<file path="src/rtl/dds_sweep_ctrl.sv">
// dds_sweep_ctrl: produces the tuning word for the downstream phase accumulator.
// It runs linear frequency sweeps from f_start to f_stop in steps of f_step.
// Each word is held for a programmable dwell. Three modes are supported:
// single-shot, sawtooth (repeating) and triangle (up/down).
module dds_sweep_ctrl #(
  parameter int FTW_W   = 16,
  parameter int DWELL_W = 24
) (
  input  logic               clk,
  input  logic               rst_n,
  input  logic               start,
  input  logic               abort,
  input  logic [1:0]         mode,
  input  logic [FTW_W-1:0]   f_start,
  input  logic [FTW_W-1:0]   f_stop,
  input  logic [FTW_W-1:0]   f_step,
  input  logic [DWELL_W-1:0] dwell,
  output logic [FTW_W-1:0]   ftw,
  output logic               ftw_valid,
  output logic               busy,
  output logic               done,
  output logic               cfg_err,
  output logic               dir_down
);

  typedef enum logic {IDLE, RUN} state_t;

  state_t             state_reg, state_next;
  logic [FTW_W-1:0]   ftw_reg, ftw_next;
  logic               ftw_valid_reg, ftw_valid_next;
  logic               busy_reg, busy_next;
  logic               done_reg, done_next;
  logic               cfg_err_reg, cfg_err_next;
  logic               dir_down_reg, dir_down_next;
  logic [DWELL_W-1:0] counter_reg, counter_next;

  // Configuration captured at start; the live inputs are ignored while running.
  logic [1:0]         mode_reg, mode_next;
  logic [FTW_W-1:0]   f_start_reg, f_start_next;
  logic [FTW_W-1:0]   f_stop_reg, f_stop_next;
  logic [FTW_W-1:0]   f_step_reg, f_step_next;
  logic [DWELL_W-1:0] dwell_reg, dwell_next;

  // Step arithmetic on the captured configuration.
  // The upward sum carries one extra bit so it cannot wrap past f_stop.
  // The downward step is compared against the remaining room so it cannot underflow.
  logic [FTW_W:0]     up_sum;
  logic [FTW_W-1:0]   up_word;
  logic [FTW_W-1:0]   down_room;
  logic [FTW_W-1:0]   down_word;
  logic [DWELL_W-1:0] dwell_eff;
  logic               cfg_bad;
  logic               expiry;

  assign up_sum    = {1'b0, ftw_reg} + {1'b0, f_step_reg};
  assign up_word   = (up_sum >= {1'b0, f_stop_reg}) ? f_stop_reg : up_sum[FTW_W-1:0];
  assign down_room = ftw_reg - f_start_reg;
  assign down_word = (f_step_reg >= down_room) ? f_start_reg : (ftw_reg - f_step_reg);
  assign dwell_eff = (dwell == '0) ? DWELL_W'(1) : dwell;
  assign cfg_bad   = (f_step == '0) || (f_start > f_stop);
  assign expiry    = (counter_reg == DWELL_W'(1));

  assign ftw       = ftw_reg;
  assign ftw_valid = ftw_valid_reg;
  assign busy      = busy_reg;
  assign done      = done_reg;
  assign cfg_err   = cfg_err_reg;
  assign dir_down  = dir_down_reg;

  // State and output registers, cleared asynchronously.
  always_ff @(posedge clk or negedge rst_n) begin
    if (!rst_n) begin
      state_reg     <= IDLE;
      ftw_reg       <= '0;
      ftw_valid_reg <= 1'b0;
      busy_reg      <= 1'b0;
      done_reg      <= 1'b0;
      cfg_err_reg   <= 1'b0;
      dir_down_reg  <= 1'b0;
      counter_reg   <= '0;
      mode_reg      <= '0;
      f_start_reg   <= '0;
      f_stop_reg    <= '0;
      f_step_reg    <= '0;
      dwell_reg     <= '0;
    end else begin
      state_reg     <= state_next;
      ftw_reg       <= ftw_next;
      ftw_valid_reg <= ftw_valid_next;
      busy_reg      <= busy_next;
      done_reg      <= done_next;
      cfg_err_reg   <= cfg_err_next;
      dir_down_reg  <= dir_down_next;
      counter_reg   <= counter_next;
      mode_reg      <= mode_next;
      f_start_reg   <= f_start_next;
      f_stop_reg    <= f_stop_next;
      f_step_reg    <= f_step_next;
      dwell_reg     <= dwell_next;
    end
  end

  // Next-state logic for starting a sweep, dwell counting and step/turnaround rules.
  always_comb begin
    state_next     = state_reg;
    ftw_next       = ftw_reg;
    ftw_valid_next = 1'b0;
    busy_next      = busy_reg;
    done_next      = 1'b0;
    cfg_err_next   = 1'b0;
    dir_down_next  = dir_down_reg;
    counter_next   = counter_reg;
    mode_next      = mode_reg;
    f_start_next   = f_start_reg;
    f_stop_next    = f_stop_reg;
    f_step_next    = f_step_reg;
    dwell_next     = dwell_reg;

    case (state_reg)
      IDLE: begin
        if (start && !abort) begin
          if (cfg_bad) begin
            cfg_err_next = 1'b1;
          end else begin
            mode_next      = mode;
            f_start_next   = f_start;
            f_stop_next    = f_stop;
            f_step_next    = f_step;
            dwell_next     = dwell_eff;
            ftw_next       = f_start;
            ftw_valid_next = 1'b1;
            busy_next      = 1'b1;
            dir_down_next  = 1'b0;
            counter_next   = dwell_eff;
            state_next     = RUN;
          end
        end
      end

      RUN: begin
        if (abort) begin
          state_next = IDLE;
          busy_next  = 1'b0;
        end else if (expiry) begin
          counter_next = dwell_reg;
          if (!dir_down_reg) begin
            if (ftw_reg != f_stop_reg) begin
              ftw_next       = up_word;
              ftw_valid_next = 1'b1;
            end else if (mode_reg == 2'd1) begin
              ftw_next       = f_start_reg;
              ftw_valid_next = 1'b1;
            end else if (mode_reg == 2'd2) begin
              dir_down_next  = 1'b1;
              ftw_next       = down_word;
              ftw_valid_next = 1'b1;
            end else begin
              // Modes 0 and 3: the single sweep ends with the word parked at f_stop.
              state_next = IDLE;
              busy_next  = 1'b0;
              done_next  = 1'b1;
            end
          end else begin
            if (ftw_reg != f_start_reg) begin
              ftw_next       = down_word;
              ftw_valid_next = 1'b1;
            end else begin
              dir_down_next  = 1'b0;
              ftw_next       = up_word;
              ftw_valid_next = 1'b1;
            end
          end
        end else begin
          counter_next = counter_reg - DWELL_W'(1);
        end
      end

      default: state_next = IDLE;
    endcase
  end

endmodule

</file>
<file path="config.mk">
export PLATFORM = ihp-sg13g2
export DESIGN_NAME = dds_sweep_ctrl
export DESIGN_NICKNAME = d
export VERILOG_FILES = /design/src/rtl/dds_sweep_ctrl.sv
export SDC_FILE = /design/constraint.sdc
export NUM_CORES = 1
export LEC_CHECK = 0
export BUFFER_PORTS_ARGS = -buffer_cell sg13g2_buf_2
export CAP_MARGIN = 20
export CORE_MARGIN = 22
export CORE_UTILIZATION = 26
export DETAILED_ROUTE_END_ITERATION = 6
export SLEW_MARGIN = 20
export SYNTH_ARGS = -nofsm -noshare
export SYNTH_HDL_FRONTEND = slang
export SYNTH_SLANG_ARGS = --single-unit
</file>
<file path="constraint.sdc">
create_clock -name clk -period 4.77 [get_ports clk]
set_input_delay 0.7155 -clock clk [delete_from_list [all_inputs] [get_ports clk]]
set_output_delay 0.7155 -clock clk [all_outputs]
set_load 0.005 [all_outputs]
</file>
==> Yosys cells after proc, flatten, opt, wreduce, memory -nomap -nowiden <==
Index checks and enable logic that the tools add are counted.
{ "op_classes": {"add_sub_neg": 4, "multipliers": 0, "div": 0, "n_lt_le_gt_ge": 3, "eq_ne": 15, "n_shift": 0, "mux": 58, "bitwise_logic": 2, "reduce_logical": 10} }
{ "ops": {"columns": ["cell", "n"], "rows": [
  ["$mux W16", 11],
  ["$mux W24", 5],
  ["$pmux W24 S2", 1],
  ["$mux W1", 36],
  ["$ne A16 B16 Y1", 2],
  ["$pmux W16 S2", 1],
  ["$sub A16 B16 Y16", 2],
  ["$eq A24 B1 Y1 const B", 1],
  ["$logic_not A24 Y1", 1],
  ["$sub A24 B1 Y24 const B", 1],
  ["$add A16 B16 Y17", 1],
  ["$ge A17 B16 Y1", 1],
  ["$ge A16 B16 Y1", 1],
  ["$gt A16 B16 Y1", 1],
  ["$logic_not A16 Y1", 1],
  ["$ne A3 B3 Y1 const B", 4],
  ["$pmux W1 S2", 4],
  ["$reduce_and A7 Y1", 1],
  ["$ne A2 B2 Y1 const B", 3],
  ["$reduce_and A3 Y1", 2],
  ["$ne A5 B1 Y1 const B", 1],
  ["$reduce_and A5 Y1", 1],
  ["$reduce_and A4 Y1", 1],
  ["$ne A3 B2 Y1 const B", 1],
  ["7 further kinds", 8]
]} }
{ "totals": {"reg_bits": 120, "latch_bits": 0, "mem_bits_rw": 0, "romBits": 0, "inputBits": 78, "output_inout_bits": 21, "n_memories": 0} }

==> Logic depth before layout (Yosys ltp) <==
Gate-level depths: netlist of the first run.
{ "depth": {"word_depth": 10, "depth_mapped": 20, "depth_no_buf": 15} }

==> Worst setup path after synthesis of the first run <==
No wires, ideal clock.
{ "synth_timing": {"path_type": "reg-to-reg", "startpoint": "reg ftw_reg[4], in the netlist ftw[4]", "endpoint": "reg ftw_reg[7], in the netlist ftw[7]", "arrival_ns": 2.505, "path_slack_ns": 2.135, "stages_incl_launch_ff": 20, "synth_period_minus_slack_ns": 2.635, "path_cell_list": "dfrbpq_1 -> buf_1 -> or2_1 -> a221oi_1 -> a21o_1 -> buf_1 -> o21ai_1 -> and3_1 -> a221oi_1 -> mux2_1 -> nand2_1 -> nand2_1 -> a221oi_1 -> a221oi_1 -> buf_2 -> nor2_2 -> buf_2 -> mux2_1 -> a221oi_1 -> a22oi_1"} }
{ "synth_between": {"elab_chain_len": 10} }
{ "synth_rtl": {"columns": ["element", "line_no", "source"], "rows": [
  ["start, declared", "29", "logic [FTW_W-1:0] ftw_reg, ftw_next;"],
  ["start signal, assigned", "88", "ftw_reg <= ftw_next;"],
  ["$sub A16 B16 Y16", "57", "assign down_room = ftw_reg - f_start_reg;"],
  ["$ge A16 B16 Y1", "58", "assign down_word = (f_step_reg >= down_room) ? f_start_reg : (ftw_reg - f_step_reg);"],
  ["$mux W16", "58", null],
  ["$mux W16", "153", "end else if (mode_reg == 2'd2) begin"],
  ["$mux W16", "150", "end else if (mode_reg == 2'd1) begin"],
  ["$mux W16", "147", "if (ftw_reg != f_stop_reg) begin"],
  ["$mux W16", "146", "if (!dir_down_reg) begin"],
  ["$mux W16", "144", "end else if (expiry) begin"],
  ["$mux W16", "141", "if (abort) begin"],
  ["$pmux W16 S2", "119", "case (state_reg)"]
]} }
Parallel ways exist; a longest one is shown, timed or not. The select of a mux whose other input is x is not followed.
A chain may end at the register's enable or synchronous reset.

==> Worst setup path in the final report of the first run <==
{ "layout_timing": {"startpoint": "reg ftw_reg[0], in the netlist ftw[0]", "endpoint": "reg ftw_reg[7], in the netlist ftw[7]"} }
Same word-level chain as after synthesis.

==> Implementation_results.wiki, run 1 <==
{| class="wikitable"
! Metric !! Value
|-
| Status || complete, but fails checks
|-
| Violated checks || max-fanout violations
|-
| Gp weighted congestion || 0.523
|-
| Post-CTS Setup Bufs || 0
|-
| Row count || 69
|-
| Cell area after synthesis || 17,900 µm²
|-
| Antenna violations before repair || 0
|-
| Count of antenna-violating nets left after detailed routing || 0
|-
| Setup violations, final || 0
|-
| Max frequency || 263 MHz
|-
| Worst IR Drop VDD || 7210 µV
|-
| Worst path arrival time || 4050 ps
|-
| Footprint of the multi-input gates || 10,700 µm²
|-
| Sinks on Clock Net || 120
|-
| Top-area cell type share of the netlist area || 0.328
|-
| Post-synthesis net count || 1,397
|-
| Setup repair after global routing missed its margin || no
|-
| Layout cell share with drive strength beyond 1 || 0.106
|-
| Number of buffers added to fix hold violations after cts || 0
|-
| Buffer depth of the longest clock path || 3
|-
| Metal4 Routed Length || 3200 µm
|-
| Total negative slack for setup checks || 0 ps
|-
| Post-CTS resize count || 0
|-
| Post-detailed-placement cell area || 18,600 µm²
|-
| Routed wire length per instance || 33.9 µm
|-
| Kind of end point of the critical path || flop
|-
| Inserted tap cell count || 0
|-
| Final instance area || 20,200 µm²
|-
| Top area cells in the synthesized netlist || dfrbpq_1 33%, mux2_1 7.4%, o21ai_1 6.2%
|-
| Most area-hungry cell type in the Yosys netlist || dfrbpq_1
|-
| Metal3 WL post-DR || 22,600 µm
|-
| Die ar. || 94,000 µm²
|-
| Total DRC errors in the routed layout || 0
|-
| Fraction of the core area covered by cells at the end of the flow || 0.295
|-
| First-pass GRT wire length || 73,500 µm
|-
| Final worst slack || 962 ps
|-
| Clock transition at the registers of the reported paths || 30 ps
|-
| Final critical path time including I/O delays and setup || 3810 ps
|-
| GRT Resource Usage Total || 0.0684
|-
| Chip Width || 307 µm
|-
| Number of unique standard cell types used by synthesis || 34
|-
| Final worst clock skew || 11.7 ps
|-
| Gate count after technology mapping || 1,319
|-
| Synthesized area per cell || 13.6 µm²
|-
| Antenna Diode Count || 0
|-
| Total count of hold-check failures in the final report || 0
|-
| Pins over their fanout limit || 1
|-
| Later-pin clock latency in the skew report || 370 ps
|-
| Wirelength, routed || 49,800 µm
|-
| Fill cells || 4,668
|-
| Violation count after the first detailed-route iteration || 769
|-
| Total global routing overflow || 0
|-
| Largest net degree at the start of global routing || 17
|-
| Cts bufs inserted || 49
|-
| Sequential area share after synthesis || 0.328
|-
| Core box area || 68,400 µm²
|-
| Setup crit start kind || flop
|-
| CTS tree || built
|-
| Worst slew margin relative to its limit || 0.797
|-
| Detail-routed via count per cell || 7.05
|-
| Count of synthesis-stage warnings from yosys || 1
|-
| Metal2 layer wirelength in the final routing || 24,000 µm
|-
| Most frequently used flop master after synthesis || dfrbpq_1
|-
| Data required time of the critical path || 5010 ps
|-
| Number of global-route vias before repair || 10,153
|-
| First-pass DRT Iterations || 5
|-
| Slew Limit Fails || 0
|-
| Worst-margin pin slew || 510 ps
|-
| Chip height || 307 µm
|-
| Class of the tightest hold or removal check || reg2reg
|-
| Seq. cell area || 5880 µm²
|-
| Type of the worst setup path || reg2reg
|-
| Starting density of the core || 0.262
|-
| Num ports || 99
|-
| Clock root buffer master || buf_8
|-
| Power Density || 300 nW/µm²
|-
| Htree depth || 5
|-
| Standby leakage power || 3100 nW
|-
| Synth-to-Final Area Change || 12.5%
|-
| Post-place setup slack || 1070 ps
|-
| Synthesis-stage register bit count || 120
|-
| Vias after detailed routing || 10,343
|-
| Final HPWL DP || 40,300 µm
|-
| Total of max-cap violations || 0
|-
| Port-buffer cells || 98
|-
| Fin nets || 1,540
|-
| Fin Hold WS || 305 ps
|-
| Portion of the clock cycle consumed by the worst path in the final layout || 0.798
|-
| CP Max Fanout || 8
|}
-- cells by family (layout without fill, tap and decap cells) --
| logic type | Yosys count | after routing | synth area share |
|---|---|---|---|
| AOI/OAI and AO/OA | 325 | 325 | 0.191 |
| DFF | 120 | 120 | 0.328 |
| muxes | 73 | 73 | 0.0739 |
| xor gates and xnor gates | 84 | 84 | 0.0680 |
| and+or+nand+nor | 537 | 537 | 0.265 |
| buffers and inverters | 180 | 329 | 0.0737 |
-- layout by cell type, fill, tap and decap left out, drive strengths merged --
cell,count
buf,248
nand2,124
o21ai,123
dfrbpq,120
nor2,99
a21oi,91
inv,81
mux2,73
a221oi,64
xor2,59
nand2b,55
nor3,52
nor2b,39
nand3,39
a22oi,29
nor4,26
xnor2,25
nand4,25
and2,21
a21o,18
or2,15
and3,12
or3,9
nand3b,9
and4,9
or4,3
-- per-stage QoR --
stage          std cells  power [mW]
3_3_place_gp        1411        4.51
3_5_place_dp        1411        4.56
5_1_grt             1468        6.38
2_1_floorplan       1319        3.95
6_report            1468        6.05
4_1_cts             1468        6.00
-- power breakdown --
| part | switching [mW] | total, mW | internal [mW] |
|---|---|---|---|
| registers | 0.261 | 2.04 | 1.78 |
| clock network | 0.425 | 1.43 | 0.998 |
| logic | 1.54 | 2.59 | 1.05 |
| total | 2.22 | 6.05 | 3.83 |
-- layout make-up --
cell class                      instances  share of cell area
Clock inverter                          8             0.00216
Clock buffer                           49              0.0746
Timing Repair Buffer                  199              0.0804
Sequential cell                       120               0.291
Multi-Input combinational cell       1019               0.532
Inverter                               73              0.0198
-- layer usage --
layer,vias to the layer above,GRT usage,part of all wire
Metal1,5022,-,-
Metal2,4853,0.163,0.48
Metal3,454,0.112,0.45
Metal4,14,0.00452,0.064
Metal5,-,0,0.0017
-- path summary, 6_finish.rpt --
check,start,endpoint,slack (ps),cells after the start
max in group asynchronous,rst_n,f_stop_reg[10]$_DFFE_PN0P_,3100,5
hold / removal,counter_reg[18]$_DFFE_PN0P_,counter_reg[18]$_DFFE_PN0P_,300,2
setup reg to reg,ftw[0]$_DFFE_PN0P_,ftw[7]$_DFFE_PN0P_,960,17
min in group asynchronous,rst_n,dwell_reg[5]$_DFFE_PN0P_,580,1
hold reg to reg,counter_reg[18]$_DFFE_PN0P_,counter_reg[18]$_DFFE_PN0P_,300,2
setup / recovery,ftw[0]$_DFFE_PN0P_,ftw[7]$_DFFE_PN0P_,960,17
-- synthesized netlist by cell type, types with 14 or more instances --
master      n
nand2_1   124
o21ai_1   123
dfrbpq_1  120
nor2_1     97
a21oi_1    88
buf_1      84
mux2_1     73
inv_1      72
a221oi_1   64
xor2_1     59
nand2b_1   54
nor3_1     51
nand3_1    39
nor2b_1    39
a22oi_1    29
nor4_1     26
nand4_1    25
xnor2_1    25
and2_1     21
a21o_1     18
or2_1      15
buf_2      14
-- critical path, stage by stage, from the launching register on --
cell	delay [ps]
dfrbpq_1	230
nand2b_2	150
a221oi_1	270
a221oi_1	230
a221oi_1	470
o21ai_1	300
xnor2_1	160
a221oi_1	230
nand2_1	120
o21ai_1	110
o21ai_1	100
a221oi_1	260
or2_1	220
buf_1	180
o21ai_1	200
buf_1	210
a221oi_1	180
a22oi_1	80
Power figures use the tool's default switching activity.
==> run 2: changes to the inputs <==
- clock period: 4.77 -> 3.1 ns (I/O delays scaled with it)
==> Implementation_results.wiki, run 2 (synthesis gave the netlist of run 1 again) <==
{| class="wikitable"
! Metric !! Value
|-
| Class of the tightest hold or removal check || in2reg
|-
| Detail-routed via count per cell || 6.88 (-2.3%)
|-
| Buffer depth of the longest clock path || 3 (unchanged)
|-
| Wirelength, routed || 50,600 µm (+1.5%)
|-
| Portion of total power attributed to combinational logic || 0.454 (+0.026)
|-
| Max frequency || 331 MHz (+26%)
|-
| Die ar. || 94,000 µm² (unchanged)
|-
| Sequence of cells on the critical path || buf_2 -> nor2b_2 -> a221oi_1 -> buf_2 -> a22oi_1 -> buf_2 -> xnor2_1 -> a221oi_1 -> or4_1 -> o21ai_1 -> a221oi_1 -> buf_2 -> a221oi_1 -> o21ai_1 -> a221oi_1 -> or2_2 -> buf_8 -> buf_1 -> mux2_1 -> a221oi_1 -> o21ai_1
|-
| Setup violations, final || 0 (unchanged)
|-
| Status || complete, but fails checks
|-
| Inserted tap cell count || 0 (unchanged)
|-
| Total negative slack for setup checks || 0 ps (unchanged)
|-
| Placed Cells incl. Taps || 1,447 (+2.6%)
|-
| Total Power Consumption || 9.77 mW (+61%)
|-
| Number of global-route vias before repair || 10,187 (+0.33%)
|-
| Vias after detailed routing || 10,583 (+2.3%)
|-
| First-pass GRT wire length || 74,300 µm (+1.0%)
|-
| Metal2 layer wirelength in the final routing || 24,700 µm (+2.8%)
|-
| Total of max-cap violations || 0 (unchanged)
|-
| Commonest non-fill, non-tap cell in the layout || buf_1
|-
| Type of the worst setup path || reg2reg
|-
| Post-place setup slack || 64.8 ps (-1010 ps)
|-
| Antenna violations before repair || 0 (unchanged)
|-
| Post-detailed-placement cell area || 19,000 µm² (+1.8%)
|-
| First-pass DRT Iterations || 5 (unchanged)
|-
| Synth-to-Final Area Change || 16.4%
|-
| Chip Width || 307 µm (unchanged)
|-
| Metal4 Routed Length || 2740 µm (-14%)
|-
| Slew Limit Fails || 0 (unchanged)
|-
| Most used cells in the layout excluding fill and tap cells || 137 x buf_1, 124 x buf_2, 123 x o21ai_1
|-
| Clock root buffer master || buf_8
|-
| Worst-margin pin slew || 442 ps (-67.7 ps)
|-
| CTS tree || built
|-
| Violated checks || max-fanout violations
|-
| Final worst slack || 81.4 ps (-880 ps)
|-
| Metal4 Use GR || 0.00160 (-0.00292)
|-
| Metal3 demand-to-capacity share in global routing || 0.113 (+0.00158)
|-
| Sinks on Clock Net || 120 (unchanged)
|-
| Violation count after the first detailed-route iteration || 783 (+1.8%)
|-
| Total count of hold-check failures in the final report || 0 (unchanged)
|-
| Internal || 6.22 mW (+63%)
|-
| Final instance area || 20,900 µm² (+3.5%)
|-
| Fraction of power consumed by sequential logic || 0.321 (-0.016)
|-
| Setup repair after global routing missed its margin || yes
|-
| Count of antenna-violating nets left after detailed routing || 0 (unchanged)
|-
| Final HPWL DP || 40,800 µm (+1.1%)
|-
| Num ports || 99 (unchanged)
|-
| Portion of the clock cycle consumed by the worst path in the final layout || 0.974 (+0.175)
|-
| Htree depth || 5 (unchanged)
|-
| Worst path max stage delay || 220 ps (-250 ps)
|-
| Metal3 WL post-DR || 23,200 µm (+2.6%)
|-
| Layout cell share with drive strength beyond 1 || 0.132 (+0.0264)
|-
| Worst IR Drop VDD || 8350 µV (+16%)
|-
| Final non-filler cell total || 1,538 (+4.8%)
|-
| CP Max Fanout || 8 (unchanged)
|-
| Highest-delay cell along the critical path || dfrbpq_2
|-
| Most Frequent Cell on Critical Path || a221oi_1
|-
| Worst path arrival time || 3260 ps (-790 ps)
|-
| Core box area || 68,400 µm² (unchanged)
|-
| Fin nets || 1,610 (+4.5%)
|-
| Power Density || 468 nW/µm² (+56%)
|-
| Standby leakage power || 3070 nW (-1.1%)
|-
| Cts bufs inserted || 49 (unchanged)
|-
| Antenna Diode Count || 0 (unchanged)
|-
| Routed wire length per instance || 32.9 µm (-3.1%)
|-
| Gp weighted congestion || 0.517 (-1.1%)
|-
| Switching power || 3.54 mW (+59%)
|-
| GRT Resource Usage Total || 0.0688 (+0.000434)
|-
| Later-pin clock latency in the skew report || 370 ps (about the same)
|-
| Global Route Metal2 Usage || 0.166 (+0.00288)
|-
| Setup crit start kind || flop
|-
| Starting density of the core || 0.262 (unchanged)
|-
| Kind of end point of the critical path || flop
|-
| Clock transition at the registers of the reported paths || 30 ps (about the same)
|-
| Chip height || 307 µm (unchanged)
|-
| Total global routing overflow || 0 (unchanged)
|-
| Fin Hold WS || 265 ps (-39.4 ps)
|-
| Pins over their fanout limit || 1 (unchanged)
|-
| Row count || 69 (unchanged)
|-
| Final worst clock skew || 7.45 ps (-4.26 ps)
|-
| Largest net degree at the start of global routing || 17 (unchanged)
|-
| Fraction of the core area covered by cells at the end of the flow || 0.305 (+0.0102)
|-
| Clk network pwr share || 0.224 (-0.011)
|-
| Global route hottest layer || Metal2
|-
| Final critical path time including I/O delays and setup || 3020 ps (-790 ps)
|-
| Number of buffers added to fix hold violations after cts || 0 (unchanged)
|-
| Port-buffer cells || 98 (unchanged)
|-
| Worst slew margin relative to its limit || 0.824 (+0.0270)
|-
| Net Sw Frac || 0.363 (-0.00457)
|-
| Total DRC errors in the routed layout || 0 (unchanged)
|-
| Data required time of the critical path || 3340 ps (-1670 ps)
|}
## run 2: worst max-delay path: cells and delay by family, from the launching register on
kind | cells | cell delay [ps]
buf+inv | 6 | 630
simple gates | 3 | 490
compound gates | 10 | 1250
mux | 1 | 170
flops | 1 | 220
xor+xnor | 1 | 130
## run 2: metal layers
metal / up-vias / part of all wire
Metal4: 2 / 0.054
Metal3: 470 / 0.46
Metal1: 5168 / -
Metal2: 4943 / 0.49
Metal5: - / 0.00014
## run 2: final timing paths
check                                            start                          end  slack (ps)  depth (start not counted)
max in group asynchronous                        rst_n    f_step_reg[7]$_DFFE_PN0P_        1900                          4
min reg2reg                counter_reg[19]$_DFFE_PN0P_  counter_reg[19]$_DFFE_PN0P_         300                          2
max                                 ftw[1]$_DFFE_PN0P_          ftw[14]$_DFFE_PN0P_          80                         21
min in group asynchronous                        rst_n     dwell_reg[0]$_DFFE_PN0P_         520                          2
max reg2reg                         ftw[1]$_DFFE_PN0P_          ftw[14]$_DFFE_PN0P_          80                         21
min                                         f_step[12]   f_step_reg[12]$_DFFE_PN0P_         270                          3
## run 2: power groups by stage
stage	Combinational [mW]	Sequential [mW]	Clock, mW
after floorplan	3.19	2.89	0
after global placement	3.96	3.12	0
after detailed placement	4.04	3.14	0
after CTS	4.08	3.13	2.19
after global routing	4.82	3.19	2.28
final	4.44	3.14	2.19
## run 2: cell type report
cell class                      count  area, µm²
Inverter                           73        399
Multi-Input combinational cell   1019      10800
Clock buffer                       49       1500
Timing Repair Buffer              269       2280
Clock inverter                      8       43.5
Fill cell                        4622      47500
Sequential cell                   120       5880
## run 2: what timing repair did
item,CTS,global route
setup buffers,2,32
setup endpoints to repair,3,16
endpoints found under the hold margin,0,0
pin swaps,1,36
resized for setup,0,33
==> run 3: changes to the inputs <==
- BUFFER_PORTS_ARGS: -buffer_cell sg13g2_buf_2 -> default
- DONT_BUFFER_PORTS: default -> 1
- clock period: 3.1 -> 3.49 ns (I/O delays scaled with it)
==> Implementation_results.wiki, run 3 (synthesis gave the netlist of run 1 again) <==
{| class="wikitable"
! Metric !! Value
|-
| Total count of hold-check failures in the final report || 0 (unchanged)
|-
| CP Max Fanout || 8 (unchanged)
|-
| R2R depth || 17 (-19%)
|-
| First-pass GRT wire length || 71,400 µm (-3.8%)
|-
| Worst slew margin relative to its limit || 0.830 (+0.00645)
|-
| Slew Limit Fails || 0 (unchanged)
|-
| CTS tree || built
|-
| Placed Cells incl. Taps || 1,307 (-9.7%)
|-
| Post-place setup slack || 424 ps (+359 ps)
|-
| Critical path origin || ftw[2]$_DFFE_PN0P_
|-
| Starting density of the core || 0.262 (unchanged)
|-
| Post-CTS resize count || 0 (unchanged)
|-
| Largest net degree at the start of global routing || 121 (+104)
|-
| Final critical path time including I/O delays and setup || 3210 ps (+190 ps)
|-
| Max frequency || 312 MHz (-5.9%)
|-
| Inserted tap cell count || 0 (unchanged)
|-
| Chip height || 307 µm (unchanged)
|-
| Final worst slack || 282 ps (+200 ps)
|-
| Reg2Reg Launch Point || ftw[2]$_DFFE_PN0P_
|-
| End of the critical path || ftw[10]$_DFFE_PN0P_
|-
| Post-CTS Setup Bufs || 0 (-2)
|-
| Standby leakage power || 3160 nW (+3.0%)
|-
| Detail-routed via count per cell || 7.30 (+6.1%)
|-
| Worst-margin pin slew || 426 ps (-16.2 ps)
|-
| Htree depth || 5 (unchanged)
|-
| Worst path arrival time || 3440 ps (+180 ps)
|-
| Final worst clock skew || 22.2 ps (+14.7 ps)
|-
| Class of the tightest hold or removal check || in2reg
|-
| Buffer depth of the longest clock path || 3 (unchanged)
|-
| Total negative slack for setup checks || 0 ps (unchanged)
|-
| Data required time of the critical path || 3720 ps (+380 ps)
|-
| Pins over their fanout limit || 1 (unchanged)
|-
| Hold Path Origin || f_step[2]
|-
| Total global routing overflow || 0 (unchanged)
|-
| Die ar. || 94,000 µm² (unchanged)
|-
| First-pass DRT Iterations || 5 (unchanged)
|-
| Vias after detailed routing || 9,954 (-5.9%)
|-
| Number of global-route vias before repair || 9,643 (-5.3%)
|-
| Violated checks || max-fanout violations
|-
| Violation count after the first detailed-route iteration || 663 (-15%)
|-
| Synth-to-Final Area Change || 7.37%
|-
| Count of antenna-violating nets left after detailed routing || 0 (unchanged)
|-
| Final HPWL DP || 38,600 µm (-5.3%)
|-
| Number of buffers added to fix hold violations after cts || 0 (unchanged)
|-
| Setup violations, final || 0 (unchanged)
|-
| Worst IR Drop VDD || 17,700 µV (+110%)
|-
| Port-buffer cells || 0 (-100%)
|-
| Most used cells in the layout excluding fill and tap cells || 124 x nand2_1, 123 x o21ai_1, 120 x dfrbpq_1
|-
| GRT Resource Usage Total || 0.0665 (-0.00229)
|-
| Setup slack on the worst flop-to-flop path || 280 ps (+200 ps)
|-
| Num ports || 99 (unchanged)
|-
| Cts bufs inserted || 49 (unchanged)
|-
| Fin nets || 1,436 (-11%)
|-
| Total of max-cap violations || 0 (unchanged)
|-
| Total DRC errors in the routed layout || 0 (unchanged)
|-
| Worst reg2reg path endpoint || ftw[10]$_DFFE_PN0P_
|-
| Clock root buffer master || buf_8
|-
| Antenna violations before repair || 0 (unchanged)
|-
| Setup crit start kind || flop
|-
| Wirelength, routed || 48,700 µm (-3.7%)
|-
| Clock transition at the registers of the reported paths || 30 ps (about the same)
|-
| Power Density || 424 nW/µm² (-9.4%)
|-
| Setup repair after global routing missed its margin || no
|-
| Routed wire length per instance || 35.7 µm (+8.6%)
|-
| Chip Width || 307 µm (unchanged)
|-
| Kind of end point of the critical path || flop
|-
| Sinks on Clock Net || 120 (unchanged)
|-
| Type of the worst setup path || reg2reg
|-
| Core box area || 68,400 µm² (unchanged)
|-
| Portion of the clock cycle consumed by the worst path in the final layout || 0.919 (-0.0545)
|-
| Status || complete, but fails checks
|-
| Row count || 69 (unchanged)
|-
| Layout cell share with drive strength beyond 1 || 0.0440 (-0.0880)
|-
| Antenna Diode Count || 0 (unchanged)
|-
| Commonest non-fill, non-tap cell in the layout || nand2_1
|-
| Final non-filler cell total || 1,364 (-11%)
|-
| Gp weighted congestion || 0.525 (+1.6%)
|-
| Later-pin clock latency in the skew report || 380 ps (about the same)
|}
## run 3: cell types whose count changed in the layout (fill, tap and decap cells not counted), sizes merged
cell | previous run | this run
buf | 318 | 144
## run 3: stage by stage
stage	instance area, µm²	utilization	hold slack [ps]	power, mW
2_1_floorplan	17900	-	273	5.40
3_3_place_gp	17700	0.259	285	6.07
3_5_place_dp	17700	0.259	295	6.11
4_1_cts	19200	0.282	228	8.08
5_1_grt	19200	0.282	179	8.58
6_report	19200	0.282	238	8.16
## run 3: layout make-up
| cell class | instances | area [µm²] |
|---|---|---|
| clock buffers | 49 | 1500 |
| clock inverters | 8 | 43.5 |
| fillers | 4643 | 49100 |
| inverters | 73 | 399 |
| multi-input cells | 1019 | 10700 |
| flip-flops and latches | 120 | 5880 |
| repair buffers | 95 | 695 |
## run 3: critical path, cell delays in order (launching register included)
cell,delay (ps)
dfrbpq_1,230
buf_2,170
nand3b_1,160
nand2_1,80
a22oi_1,120
a221oi_1,340
a21oi_2,120
xnor2_1,150
o21ai_1,120
a221oi_1,140
a221oi_1,230
o21ai_1,130
a221oi_1,220
or2_1,200
buf_1,190
mux2_1,200
a221oi_1,160
a221oi_1,90
## run 3: where the power goes
part	internal [mW]	switching [mW]	total (mW)
registers	2.43	0.375	2.80
logic	1.41	2.01	3.42
clock network	1.36	0.575	1.94
total	5.20	2.96	8.16
## run 3: worst min-delay path by stage
stage               slack (ps)                           to  cells past startpoint
floorplan                  270  counter_reg[19]$_DFFE_PN0P_                      2
global placement           290  counter_reg[19]$_DFFE_PN0P_                      2
detailed placement         300   counter_reg[9]$_DFFE_PN0P_                      2
CTS                        230    f_step_reg[6]$_DFFE_PN0P_                      2
global route               180    f_step_reg[2]$_DFFE_PN0P_                      2
finish                     240    f_step_reg[2]$_DFFE_PN0P_                      2
## run 3: per-layer routing
metal / track usage / wire [µm] / vias to the layer above
Metal1: - / - / 4812
Metal2: 0.159 / 23900 / 4738
Metal3: 0.110 / 22500 / 391
Metal4: 0.00192 / 2150 / 13
Metal5: 0 / 130 / -
